[config.mk]
export PLATFORM = asap7
export DESIGN_NAME = anomaly_alarm_aggregator
export DESIGN_NICKNAME = d
export VERILOG_FILES = /design/src/rtl/anomaly_pkg.sv /design/src/rtl/anomaly_window_counter.sv /design/src/rtl/anomaly_alarm_aggregator.sv
export SDC_FILE = /design/constraint.sdc
export NUM_CORES = 1
export LEC_CHECK = 0
export ABC_AREA = 1
export BUFFER_PORTS_ARGS = -buffer_cell BUFx2_ASAP7_75t_R
export CELL_PAD_IN_SITES_DETAIL_PLACEMENT = 1
export CELL_PAD_IN_SITES_GLOBAL_PLACEMENT = 1
export CORE_ASPECT_RATIO = 0.75
export CORE_UTILIZATION = 52
export CORNER = WC
export CTS_CLUSTER_DIAMETER = 10
export DETAILED_ROUTE_END_ITERATION = 8
export GPL_ROUTABILITY_DRIVEN = 0
export PLACE_DENSITY = 0.95
export SLEW_MARGIN = 20
export SYNTH_ARGS = -nofsm -noshare
export SYNTH_HDL_FRONTEND = slang
export SYNTH_SLANG_ARGS = --single-unit
[constraint.sdc]
# times in ps, capacitances in fF
create_clock -name clk -period 1860 [get_ports clk]
set_input_delay 372 -clock clk [delete_from_list [all_inputs] [get_ports clk]]
set_output_delay 372 -clock clk [all_outputs]
set_load 5 [all_outputs]
[src/rtl/anomaly_pkg.sv]
// Shared types for the anomaly alarm path: aggregator FSM states and
// the alarm-entry counter width.
package anomaly_pkg;

    typedef enum logic [1:0] {
        FILL    = 2'd0,
        MONITOR = 2'd1,
        ALARM   = 2'd2,
        COOL    = 2'd3
    } state_t;

    localparam int unsigned TOTAL_W = 16;

endpackage

[src/rtl/anomaly_window_counter.sv]
// Sliding window of the last WINDOW valid anomaly decisions with a
// running anomalous-sample count and a fill tracker.
module anomaly_window_counter #(
    parameter int unsigned WINDOW = 16,
    parameter int unsigned CW     = $clog2(WINDOW + 1)
) (
    input  logic          clk,
    input  logic          reset,
    input  logic          anomaly_in,
    input  logic          anomaly_valid,
    output logic [CW-1:0] count,
    output logic          window_full,
    output logic [CW-1:0] count_next_c,
    output logic          fill_done_c
);

    logic [WINDOW-1:0] win;
    logic [CW-1:0]     fill;

    // The bit leaving the window only counts once the window has been filled.
    always_comb begin
        count_next_c = count;
        fill_done_c  = 1'b0;
        if (anomaly_valid) begin
            count_next_c = count + CW'(anomaly_in) - CW'(window_full & win[WINDOW-1]);
            fill_done_c  = !window_full && (fill == CW'(WINDOW - 1));
        end
    end

    always_ff @(posedge clk or posedge reset) begin
        if (reset) begin
            win         <= '0;
            fill        <= '0;
            count       <= '0;
            window_full <= 1'b0;
        end else if (anomaly_valid) begin
            win   <= {win[WINDOW-2:0], anomaly_in};
            count <= count_next_c;
            if (!window_full) begin
                fill <= fill + CW'(1);
            end
            if (fill_done_c) begin
                window_full <= 1'b1;
            end
        end
    end

endmodule

[src/rtl/anomaly_alarm_aggregator.sv]
// Windowed anomaly-count alarm: latched alarm with entry irq pulse, ack,
// and a sample-based cooldown before re-arming.
import anomaly_pkg::*;

module anomaly_alarm_aggregator #(
    parameter int unsigned WINDOW   = 16,
    parameter int unsigned THRESH   = 4,
    parameter int unsigned COOLDOWN = 8,
    parameter int unsigned CW       = $clog2(WINDOW + 1)
) (
    input  logic               clk,
    input  logic               reset,
    input  logic               anomaly_in,
    input  logic               anomaly_valid,
    input  logic               alarm_ack,
    output logic               alarm,
    output logic               alarm_irq,
    output logic [CW-1:0]      anom_count,
    output logic               window_full,
    output logic [TOTAL_W-1:0] alarm_total
);

    if (WINDOW < 2 || WINDOW > 256) begin : g_bad_window
        $error("WINDOW must be in 2..256");
    end
    if (THRESH < 1 || THRESH > WINDOW) begin : g_bad_thresh
        $error("THRESH must be in 1..WINDOW");
    end
    if (COOLDOWN > 255) begin : g_bad_cooldown
        $error("COOLDOWN must be in 0..255");
    end
    if (CW != $clog2(WINDOW + 1)) begin : g_bad_cw
        $error("CW is derived from WINDOW and must not be overridden");
    end

    state_t        state;
    logic [7:0]    cool;
    logic [CW-1:0] count_next_c;
    logic          fill_done_c;
    logic          over_c;
    logic          enter_c;

    anomaly_window_counter #(
        .WINDOW (WINDOW),
        .CW     (CW)
    ) u_window (
        .clk          (clk),
        .reset        (reset),
        .anomaly_in   (anomaly_in),
        .anomaly_valid(anomaly_valid),
        .count        (anom_count),
        .window_full  (window_full),
        .count_next_c (count_next_c),
        .fill_done_c  (fill_done_c)
    );

    // Triggering is only possible on the filling sample or on a valid sample while monitoring.
    always_comb begin
        over_c  = (count_next_c >= CW'(THRESH));
        enter_c = 1'b0;
        if (state == FILL) begin
            enter_c = fill_done_c && over_c;
        end else if (state == MONITOR) begin
            enter_c = anomaly_valid && over_c;
        end
    end

    always_ff @(posedge clk or posedge reset) begin
        if (reset) begin
            state       <= FILL;
            cool        <= '0;
            alarm       <= 1'b0;
            alarm_irq   <= 1'b0;
            alarm_total <= '0;
        end else begin
            alarm_irq <= 1'b0;
            if (enter_c) begin
                state     <= ALARM;
                alarm     <= 1'b1;
                alarm_irq <= 1'b1;
                if (alarm_total != '1) begin
                    alarm_total <= alarm_total + TOTAL_W'(1);
                end
            end else begin
                unique case (state)
                    FILL: begin
                        if (fill_done_c) begin
                            state <= MONITOR;
                        end
                    end
                    MONITOR: ;
                    ALARM: begin
                        if (alarm_ack) begin
                            alarm <= 1'b0;
                            cool  <= 8'(COOLDOWN);
                            state <= (COOLDOWN == 0) ? MONITOR : COOL;
                        end
                    end
                    COOL: begin
                        // Re-arm after COOLDOWN valid samples have gone by.
                        if (anomaly_valid) begin
                            cool <= cool - 8'd1;
                            if (cool <= 8'd1) begin
                                state <= MONITOR;
                            end
                        end
                    end
                    default: state <= FILL;
                endcase
            end
        end
    end

endmodule

[asap7_excerpts/config.mk]
# Some lines of asap7/config.mk
# A value set with ?= is a default, which the design's own settings replace.
export DONT_USE_CELLS          = *x1p*_ASAP7* *xp*_ASAP7*
export DONT_USE_CELLS          += SDF* ICG*
export IO_PLACER_H             ?= M4
export IO_PLACER_V             ?= M5
export PLACE_DENSITY ?= 0.60
export MIN_ROUTING_LAYER       ?= M2
export MIN_CLK_ROUTING_LAYER   ?= M4
export MAX_ROUTING_LAYER       ?= M7
[asap7_excerpts/tech.lef]
# Some lines of asap7/lef/asap7_tech_1x_201209.lef
LAYER M2
  TYPE ROUTING ;
  DIRECTION HORIZONTAL ;
  WIDTH 0.018 ;
  PITCH 0.045 0.036 ;
END M2
LAYER M3
  TYPE ROUTING ;
  DIRECTION VERTICAL ;
  PITCH 0.036 ;
  WIDTH 0.018 ;
END M3
LAYER M4
  TYPE ROUTING ;
  DIRECTION HORIZONTAL ;
  PITCH 0.048 ;
  WIDTH 0.024 ;
END M4
LAYER M5
  TYPE ROUTING ;
  DIRECTION VERTICAL ;
  PITCH 0.048 ;
  WIDTH 0.024 ;
END M5
LAYER M6
  TYPE ROUTING ;
  DIRECTION HORIZONTAL ;
  PITCH 0.064 ;
  WIDTH 0.032 ;
END M6
LAYER M7
  TYPE ROUTING ;
  DIRECTION VERTICAL ;
  PITCH 0.064 ;
  WIDTH 0.032 ;
  TYPE ROUTING ;
  DIRECTION VERTICAL ;
END M7
# Some lines of asap7/lef/asap7sc7p5t_28_R_1x_220121a.lef
SITE asap7sc7p5t
  CLASS CORE ;
  SIZE 0.054 BY 0.270 ;
END asap7sc7p5t
[asap7_excerpts/setRC.tcl]
# Some lines of asap7/setRC.tcl
# kohm/um and fF/um, for estimates until the routed wires are extracted.
set_layer_rc -layer M2 -resistance 4.62311E-02 -capacitance 1.84542E-01
set_layer_rc -layer M3 -resistance 3.63251E-02 -capacitance 1.53955E-01
set_layer_rc -layer M4 -resistance 2.03083E-02 -capacitance 1.89434E-01
set_layer_rc -layer M5 -resistance 1.93005E-02 -capacitance 1.71593E-01
set_layer_rc -layer M6 -resistance 1.18619E-02 -capacitance 1.76146E-01
set_layer_rc -layer M7 -resistance 1.25311E-02 -capacitance 1.47030E-01
set_wire_rc -signal -resistance 3.23151E-02 -capacitance 1.73323E-01
set_wire_rc -clock -resistance 5.13971E-02 -capacitance 1.44549E-01
[asap7_excerpts/cells.lib]
/* Parts of the Liberty data used for synthesis and timing (excerpt, values as in the source). It
   holds, for a selection of cell families, the type with the most instances after synthesis of the
   first run. It also covers part of the worst setup path after layout of the first run. Delay
   tables are given for some arcs of that path. Of an arc's conditions, only those that set its
   delay on the path are kept. The other tables are samples, cut to their first index points. Units
   and nominal conditions, the same in each file, are given once. Other cells, attributes and tables
   are omitted. */
/* asap7/lib/NLDM/asap7sc7p5t_INVBUF_RVT_SS_nldm_220122.lib.gz */
library (asap7sc7p5t_INVBUF_RVT_SS_nldm_211120) {
  delay_model : table_lookup;
  capacitive_load_unit (1,ff);
  leakage_power_unit : "1pW";
  time_unit : "1ps";
  voltage_unit : "1V";
  nom_temperature : 100;
  nom_voltage : 0.63;
  operating_conditions (PVT_0P63V_100C) {
    process : 1;
    temperature : 100;
    voltage : 0.63;
  }
  lu_table_template (delay_template_7x7_x1) {
    variable_1 : input_net_transition;
    variable_2 : total_output_net_capacitance;
  }
  cell (BUFx6f_ASAP7_75t_R) {
    area : 0.1458;
    pin (Y) {
      direction : output;
      function : "A";
      timing () {
        related_pin : "A";
        timing_sense : positive_unate;
        timing_type : combinational;
        cell_fall (delay_template_7x7_x1) {
          index_1 ("5, 10, 20, 40, 80, 160, 320");
          index_2 ("2.88, 5.76, 11.52, 23.04, 46.08, 92.16, 184.32");
          values ( \
            "23.4347, 26.8166, 32.4494, 42.4492, 61.4884, 99.0754, 174.014", \
            "25.3251, 28.6431, 34.2268, 44.2316, 63.2571, 100.827, 175.808", \
            "28.8082, 32.1925, 37.8381, 47.8333, 66.8814, 104.484, 179.415", \
            "35.6888, 39.0962, 44.7122, 54.6717, 73.7153, 111.175, 186.126", \
            "45.8207, 49.4843, 55.4354, 65.6246, 84.6795, 122.125, 197.015", \
            "59.1864, 63.2342, 69.599, 80.1976, 99.4632, 136.81, 211.456", \
            "76.2117, 80.7925, 87.8708, 99.0524, 118.571, 156.154, 230.7" \
          );
        }
      }
    }
    pin (A) {
      direction : input;
      capacitance : 1.11924;
      rise_capacitance : 1.11924;
      fall_capacitance : 1.11802;
    }
  }
  cell (INVx1_ASAP7_75t_R) {
    area : 0.04374;
    leakage_power () {
      value : 707.158;
    }
    pin (Y) {
      direction : output;
      function : "!A";
    }
    pin (A) {
      direction : input;
      capacitance : 0.578766;
      rise_capacitance : 0.578766;
      fall_capacitance : 0.578112;
    }
  }
}
/* asap7/lib/NLDM/asap7sc7p5t_OA_RVT_SS_nldm_211120.lib.gz */
library (asap7sc7p5t_OA_RVT_SS_nldm_211120) {
  power_lut_template (power_template_7x7_x1) {
    variable_1 : input_transition_time;
    variable_2 : total_output_net_capacitance;
  }
  cell (OAI21x1_ASAP7_75t_R) {
    area : 0.11664;
    leakage_power () {
      value : 1909.21;
    }
    pin (Y) {
      direction : output;
      function : "(!A1 * !A2) + (!B)";
      internal_power () {
        related_pin : "B";
        when : "(!A1 * A2)";
        rise_power (power_template_7x7_x1) {
          index_1 ("5, 10, 20");
          index_2 ("0.72, 1.44, 2.88");
          values ( \
            "0.260313, 0.26357, 0.266428", \
            "0.255686, 0.258936, 0.263544", \
            "0.249446, 0.253824, 0.256895" \
          );
        }
      }
    }
    pin (A1) {
      direction : input;
      capacitance : 1.02824;
      rise_capacitance : 1.02824;
      fall_capacitance : 1.01848;
    }
    pin (A2) {
      direction : input;
      capacitance : 0.874367;
      rise_capacitance : 0.874367;
      fall_capacitance : 0.872499;
    }
    pin (B) {
      direction : input;
      capacitance : 1.16756;
      rise_capacitance : 1.16664;
      fall_capacitance : 1.16756;
    }
  }
}
/* asap7/lib/NLDM/asap7sc7p5t_SEQ_RVT_SS_nldm_220123.lib */
library (asap7sc7p5t_SEQ_RVT_SS_nldm_220123) {
  power_lut_template (passive_power_template_7x1) {
    variable_1 : input_transition_time;
  }
  cell (DFFASRHQNx1_ASAP7_75t_R) {
    area : 0.37908;
    leakage_power () {
      value : 4004.39;
    }
    pin (QN) {
      direction : output;
      function : "IQN";
    }
    pin (CLK) {
      direction : input;
      capacitance : 0.433982;
      rise_capacitance : 0.433982;
      fall_capacitance : 0.433396;
      internal_power () {
        when : "(!D * !RESETN * !SETN * !QN)";
        rise_power (passive_power_template_7x1) {
          index_1 ("5, 10");
          values ( \
            "0.212268, 0.210696" \
          );
        }
      }
    }
    pin (D) {
      direction : input;
      capacitance : 0.527811;
      rise_capacitance : 0.527811;
      fall_capacitance : 0.521693;
    }
    pin (RESETN) {
      direction : input;
      capacitance : 0.704025;
      rise_capacitance : 0.704025;
      fall_capacitance : 0.701066;
    }
    pin (SETN) {
      direction : input;
      capacitance : 1.02641;
      rise_capacitance : 1.02641;
      fall_capacitance : 1.0259;
    }
    ff (IQN,IQNN) {
      clear : "!SETN";
      clocked_on : "CLK";
      next_state : "!D";
      preset : "!RESETN";
    }
  }
}
/* asap7/lib/NLDM/asap7sc7p5t_SIMPLE_RVT_SS_nldm_211120.lib.gz */
library (asap7sc7p5t_SIMPLE_RVT_SS_nldm_211120) {
  lu_table_template (delay_template_7x7_x1) {
    variable_1 : input_net_transition;
    variable_2 : total_output_net_capacitance;
  }
  cell (XOR2x2_ASAP7_75t_R) {
    area : 0.16038;
    pin (Y) {
      direction : output;
      function : "(A * !B) + (!A * B)";
      timing () {
        related_pin : "A";
        timing_sense : negative_unate;
        timing_type : combinational;
        when : "B";
        cell_rise (delay_template_7x7_x1) {
          index_1 ("5, 10, 20, 40, 80, 160, 320");
          index_2 ("1.44, 2.88, 5.76, 11.52, 23.04, 46.08, 92.16");
          values ( \
            "47.5605, 53.5612, 63.8942, 82.9844, 120.149, 194.052, 341.592", \
            "49.1874, 55.1275, 65.463, 84.6079, 121.832, 195.676, 343.227", \
            "52.5122, 58.5064, 68.843, 87.9281, 125.101, 199.002, 346.553", \
            "58.6494, 64.6361, 74.9699, 94.0631, 131.24, 205.132, 352.692", \
            "67.591, 73.5733, 83.9488, 103.033, 140.192, 214.093, 361.64", \
            "80.065, 86.0556, 96.3892, 115.474, 152.555, 226.491, 374.028", \
            "97.1441, 103.199, 113.57, 132.699, 169.881, 243.663, 391.264" \
          );
        }
      }
    }
    pin (A) {
      direction : input;
      capacitance : 0.847255;
      rise_capacitance : 0.783507;
      fall_capacitance : 0.847255;
    }
    pin (B) {
      direction : input;
      capacitance : 0.901156;
      rise_capacitance : 0.901156;
      fall_capacitance : 0.893152;
    }
  }
}
[The excerpt's cells in the synthesized netlist of the first run]
Instances and area
  DFFASRHQNx1: number 55, area 20.849 sq um
  INVx1: number 45, area 1.968 sq um
  OAI21x1: number 41, area 4.782 sq um
  XOR2x2: number 17, area 2.726 sq um
  BUFx6f: number 3, area 0.437 sq um
  other types (27): number 147, area 14.988 sq um
  all cells: number 308, area 45.752 sq um

[Cell delays on the worst setup path of the routed design of the first run]
Extracted parasitics: loads include the wires, and delays are computed at the effective capacitance, not at the whole load.
Launch
  path kind: input -> register
  input arrival: 372.0 ps
Arc by arc
  BUFx2: timing arc A->Y, edge in and out fall->fall, input wire delay 0.0 ps, slew at the input 0.2 ps, output load 1.33 fF, cell delay 25.7 ps, output arrival 397.8 ps
  INVx1: timing arc A->Y, edge in and out fall->rise, input wire delay 0.1 ps, slew at the input 14.3 ps, output load 1.62 fF, cell delay 19.1 ps, output arrival 416.9 ps
  NOR2x1: timing arc A->Y, edge in and out rise->fall, input wire delay 0.2 ps, slew at the input 28.0 ps, output load 2.65 fF, cell delay 30.1 ps, output arrival 447.2 ps
  FAx1: timing arc CI->CON, edge in and out fall->rise, input wire delay 0.3 ps, slew at the input 36.6 ps, output load 3.70 fF, cell delay 75.7 ps, output arrival 523.1 ps
  BUFx2: timing arc A->Y, edge in and out rise->rise, input wire delay 0.2 ps, slew at the input 149.8 ps, output load 2.99 fF, cell delay 65.2 ps, output arrival 588.5 ps
  NOR2x2: timing arc B->Y, edge in and out rise->fall, input wire delay 0.2 ps, slew at the input 31.5 ps, output load 2.35 fF, cell delay 21.3 ps, output arrival 610.0 ps
  NAND2x2: timing arc B->Y, edge in and out fall->rise, input wire delay 0.4 ps, slew at the input 53.3 ps, output load 3.18 fF, cell delay 33.9 ps, output arrival 644.3 ps
  AOI21x1: timing arc A2->Y, edge in and out rise->fall, input wire delay 0.3 ps, slew at the input 38.7 ps, output load 1.00 fF, cell delay 19.9 ps, output arrival 664.5 ps
  NAND2x1: timing arc B->Y, edge in and out fall->rise, input wire delay 0.1 ps, slew at the input 38.2 ps, output load 2.37 fF, cell delay 35.0 ps, output arrival 699.5 ps
  AOI21x1: timing arc A1->Y, edge in and out rise->fall, input wire delay 0.3 ps, slew at the input 49.4 ps, output load 1.02 fF, cell delay 24.5 ps, output arrival 724.4 ps
  AOI21x1: timing arc A2->Y, edge in and out fall->rise, input wire delay 0.1 ps, slew at the input 25.9 ps, output load 4.18 fF, cell delay 42.3 ps, output arrival 766.7 ps
  OAI21x1: timing arc B->Y, edge in and out rise->fall, input wire delay 0.4 ps, slew at the input 72.3 ps, output load 5.69 fF, cell delay 56.1 ps, output arrival 823.1 ps
  BUFx6f: timing arc A->Y, edge in and out fall->fall, input wire delay 0.2 ps, slew at the input 70.5 ps, output load 6.74 fF, cell delay 47.6 ps, output arrival 870.9 ps
  XOR2x2: timing arc A->Y, edge in and out fall->rise, input wire delay 1.2 ps, slew at the input 21.8 ps, output load 0.59 fF, cell delay 49.5 ps, output arrival 921.6 ps
At the end point
  arrival time: 921.7 ps
  required time: 1919.0 ps
  path slack: 997.3 ps

==> flow_summary.ini, run 1 <==
[routing]
avgViaCountPerCell = 6.28
drt_iter0_markers = 71
postRouteAntennaNets = 0
postRouteWirelength_um = 797
first_pass_iters = 3
vias = 2833
routed_wire_length_per_instance_um = 1.77
route.detailed.drc = 0

[final_layout]
layout.nets = 398
area_delta_synth_final_pct = 13.4
diodes = 0
drive_gt1_frac = 0.224
fin_util = 0.614
fillers = 616
multiInputGateArea_um2 = 21.0
ff_latch_area_um2 = 20.8

[clocking]
ctsHoldBuffers = 0
cts_tree = done
htree_levels = 2
cts_resized = 0
cts-root-buf = BUFx4
clk_latency_ps = 85
cts_buffers = 5
clockBufferDepth = 2
post-cts-setup-buffer-count = 0
cts_sinks = 55
clkTransAtPathRegs_ps = 41

[grt]
gr-total-overflow = 0
grt_pass1_vias = 2765
grt_pass1_wl_mm = 1.34
grt.total_usage = 0.0798
grt_max_degree = 30

[setup_path]
cp-start-kind = input port
endpoint_kind = flop
r2r-start = u_window.window_full
reg2reg_slack_ps = 1105
path_max_fanout = 6
reg2reg_depth = 14
cp.arrival_ps = 922
path_class = input port to flop
r2r-end = alarm_total[0]
required_ps = 1919

[pwr]
leakage_nw = 484
p_per_area_nw_per_um2 = 1880
ir_drop_mv = 0.995

[job]
maxCapViolCount = 0

[floorplanning]
dieArea_um2 = 130
die_h_um = 10.1
ios = 29
die_w_um = 12.8
rows = 29
core_um2 = 84.6
start_util = 0.541

[synth]
syn_inst = 308
syn_area_per_cell_um2 = 0.149
synth_warnings = 1
ys_types = 32
synth_seq_cells = 55
synth_ff_type = DFFASRHQNx1
yosysSeqAreaShare = 0.456
synthArstFlopShare = 1.00
synthesis.area_um2 = 45.8

[placed_design]
hpwl_um = 613
io_buffer_count = 28

[timing]
tightest_slew_ps = 218
drv_slew = 0
max_freq_mhz = 1160
fin_setup_tns_ps = 0
finalSetupViolCount = 0
grt_setup_unrepaired = false
period_minus_slack_ps = 863
relSlewSlack = 0.320
hold_viol = 0
finalClockSkew_ps = 7.70
finalCritPeriodShare = 0.464

[min_path]
min_path_cells = 1
hp-start = u_window.win[7]
hold_class = flop to flop
min_to = u_window.win[7]

[run_status]
status = completed
## final cells by class
class	count	share of cell area
clock buffer	8	0.0166
inverter	52	0.0469
multi-input combinational	189	0.405
sequential	55	0.402
tap	58	0.0326
tie	55	0.0464
timing repair buffer	34	0.0509
## through the flow
step	setup slack [ps]	total power, W	area, um^2	cells	hold WS (ps)
after CTS	999	0.0000984	51.9	451	90.5
after detailed placement	907	0.0000841	51.0	443	90.7
after floorplan	1027	0.0000779	48.1	362	84.0
after global routing	980	0.000101	51.9	451	93.7
after global placement	862	0.0000816	50.6	439	86.7
final	997	0.0000977	51.9	451	90.4
## critical path, stage by stage
cell and delay (ps):
BUFx2 26, INVx1 19, NOR2x1 30, FAx1 76
BUFx2 65, NOR2x2 21, NAND2x2 34, AOI21x1 20
NAND2x1 35, AOI21x1 25, AOI21x1 42, OAI21x1 56
BUFx6f 48, XOR2x2 50
## worst max-delay path by stage
stage	cells after the start	startpoint	endpoint
after floorplan	15	anomaly_in	alarm_total[5]
after global placement	12	anomaly_in	alarm_total[0]
after detailed placement	14	anomaly_in	alarm_total[0]
after CTS	14	anomaly_in	alarm_total[0]
after global routing	14	anomaly_in	alarm_total[0]
final	14	anomaly_in	alarm_total[0]
## power by group
part | switching, W | internal [W] | total, W
clock | 0.00000812 | 0.00000640 | 0.0000145
sequential | 0.00000738 | 0.0000306 | 0.0000381
combinational | 0.0000262 | 0.0000186 | 0.0000451
total | 0.0000417 | 0.0000555 | 0.0000977
## layer usage
layer	routed length (um)	global-route usage	vias to the layer above
M7	0	0	-
M4	58	0.0209	24
M3	416	0.164	137
M5	20	0.0178	0
M1	-	-	1076
M6	0	0	0
M2	302	0.185	1596
## logic make-up (layout without fill, tap and decap cells)
| group | Yosys count | in the layout | share of synthesized area |
|---|---|---|---|
| simple gates | 89 | 89 | 0.198 |
| compound gates | 79 | 79 | 0.186 |
| buf+inv | 63 | 94 | 0.0841 |
| flops | 55 | 55 | 0.456 |
| xor+xnor | 20 | 20 | 0.0707 |
| fa+ha+maj | 1 | 1 | 0.00446 |
| other cells | 1 | 55 | 0.000956 |
## flip-flops by register name, summed over array words and instances, names as in the netlist
register	cells
u_window.window_full	1
alarm_irq	1
state	2
u_window.fill	5
u_window.count	5
cool	8
alarm	1
u_window.win	16
alarm_total	16
## synthesized netlist by cell type (all sizes together), types with 6 or more instances
master     count  area (um^2)
OAI21         41         4.78
OR3            6        0.525
AND2           7        0.612
DFFASRHQN     55         20.8
INV           52         2.42
OA21           7        0.714
XOR2          18         2.90
AOI21          8        0.933
AO21          22         1.92
NAND2         22         2.16
NAND3          8         1.28
BUF           11         1.43
NOR2          33         2.95
## cell usage in the layout, fill, tap and decap left out, drive strengths merged
master	n
AND2	7
AND3	5
AND5	1
AO21	22
AOI21	8
AOI22	1
BUF	42
DFFASRHQN	55
FA	1
INV	52
NAND2	22
NAND3	8
NOR2	33
NOR3	5
OA21	7
OAI21	41
OR2	1
OR3	6
OR4	1
TIEHI	55
XNOR2	2
XOR2	18
(Power assumes the default switching activity.)
==> run 2, diff against run 1 <==
- CORE_UTILIZATION: 52 -> 49
- PLACE_DENSITY: 0.95 -> 0.91
- clock period: 1860 -> 830 ps (I/O delays scaled with it)
==> run 2 against run 1 <==
  * Routed wire length is 4.1% lower
  * Highest routed layer unchanged
  * Sequential power rose by 120%
  * Combinational power grew 120%
  * Power rose by 120%
  * Register-to-register slack got worse by 1000 ps
  * Non-clock buffer count fell by 1
  * Die area up 5.0%
  * Worst hold slack got worse by 2.4 ps
==> flow_summary.ini, run 2 (synthesized netlist as in run 1, its figures left out) <==
[run_status]
status = completed

[setup_path]
cp.arrival_ps = 809
reg2reg_depth = 16
reg2reg_slack_ps = 82
required_ps = 891
path_max_fanout = 9
cp-start-kind = flop
endpoint_kind = flop
path_class = flop to flop

[routing]
avgViaCountPerCell = 6.37
routed_wire_length_per_instance_um = 1.69
postRouteAntennaNets = 0
route.detailed.drc = 0
postRouteWirelength_um = 764
drt_iter0_markers = 67
vias = 2880
m2Wirelength_um = 310
routed-wl-m4_um = 45
first_pass_iters = 2
route.m3.wl_um = 387

[floorplanning]
start_util = 0.508
die_w_um = 13.2
ios = 29
dieArea_um2 = 136
core_um2 = 90.1
rows = 30
die_h_um = 10.4

[final_layout]
layout.nets = 397
diodes = 0
drive_gt1_frac = 0.222
final_cell_mix = 55 x DFFASRHQNx1, 55 x TIEHIx1, 44 x INVx1
largest_registers = alarm_total (16), u_window.win (16), cool (8)
fin_area_um2 = 51.6
fin_util = 0.573
area_delta_synth_final_pct = 12.9

[grt]
grt_max_degree = 30
gr-total-overflow = 0
grt_pass1_vias = 2720
grt_pass1_wl_mm = 1.32
grt.total_usage = 0.0730

[timing]
grt_setup_unrepaired = false
relSlewSlack = 0.338
tightest_slew_ps = 212
max_freq_mhz = 1340
fin_ws_ps = 82.1
finalCritPeriodShare = 0.901
fin_setup_tns_ps = 0
finalSetupViolCount = 0
period_minus_slack_ps = 748
drv_slew = 0
finalClockSkew_ps = 9.81
hold_viol = 0

[placed_design]
io_buffer_count = 28
postPlaceCellArea_um2 = 50.9
preCtsSetupSlack_ps = 81.6
hpwl_um = 605

[clocking]
ctsHoldBuffers = 0
cts_sinks = 55
clockBufferDepth = 2
cts_resized = 0
post-cts-setup-buffer-count = 0
cts_tree = done
clk_latency_ps = 90
cts-root-buf = BUFx4
clkTransAtPathRegs_ps = 47
cts_buffers = 5
htree_levels = 2

[min_path]
hold_class = flop to flop
min_path_cells = 1

[pwr]
p_total_w = 0.000214
leakage_nw = 475
p_per_area_nw_per_um2 = 4130
ir_drop_mv = 2.08

[job]
maxCapViolCount = 0
-- run 2: power breakdown --
| part | internal [W] | switching (W) | leakage [nW] |
|---|---|---|---|
| clock | 0.0000108 | 0.0000203 | 12.7 |
| sequential | 0.0000685 | 0.0000160 | 125 |
| combinational | 0.0000400 | 0.0000573 | 337 |
-- run 2: worst paths after layout --
| check | to | start |
|---|---|---|
| min reg2reg | u_window.win[7] | u_window.win[7] |
| max | alarm_total[14] | u_window.window_full |
| max reg2reg | alarm_total[14] | u_window.window_full |
| min in group asynchronous | alarm_total[13] | reset |
| min | u_window.win[7] | u_window.win[7] |
| max in group asynchronous | alarm_total[7] | reset |
-- run 2: area by class of cell --
cell class	instances	area [um^2]
fill	653	38.5
clock inverter	2	0.204
tie	55	2.41
inverter	52	2.43
timing repair buffer	33	2.41
multi-input combinational	189	21.0
tap	60	1.75
clock buffer	6	0.583
sequential	55	20.8
-- run 2: routing by layer --
| layer | track usage | part of all wire | vias up |
|---|---|---|---|
| M1 | - | - | 1074 |
| M2 | 0.173 | 0.41 | 1664 |
| M3 | 0.147 | 0.51 | 116 |
| M4 | 0.0170 | 0.059 | 26 |
| M5 | 0.0201 | 0.026 | 0 |
| M6 | 0 | 0 | 0 |
| M7 | 0 | 0 | - |
-- run 2: stage by stage --
stage	hold slack [ps]	instances
after floorplan	84.0	362
after global placement	86.9	444
after detailed placement	88.4	444
after CTS	87.6	452
after global routing	91.8	452
final	88.0	452
-- run 2: worst max-delay path, stage by stage (launching register included) --
cell and delay, ps:
DFFASRHQNx1 128, NOR2x1 42, XOR2x2 60, NOR2x1 26, FAx1 35, BUFx2 69
NOR2x2 28, NAND2x2 32, NAND2x2 20, INVx2 14, OAI21x1 15, NAND2x1 33
AOI21x1 38, OAI21x1 45, BUFx2 85, INVx1 28, OAI21x1 20
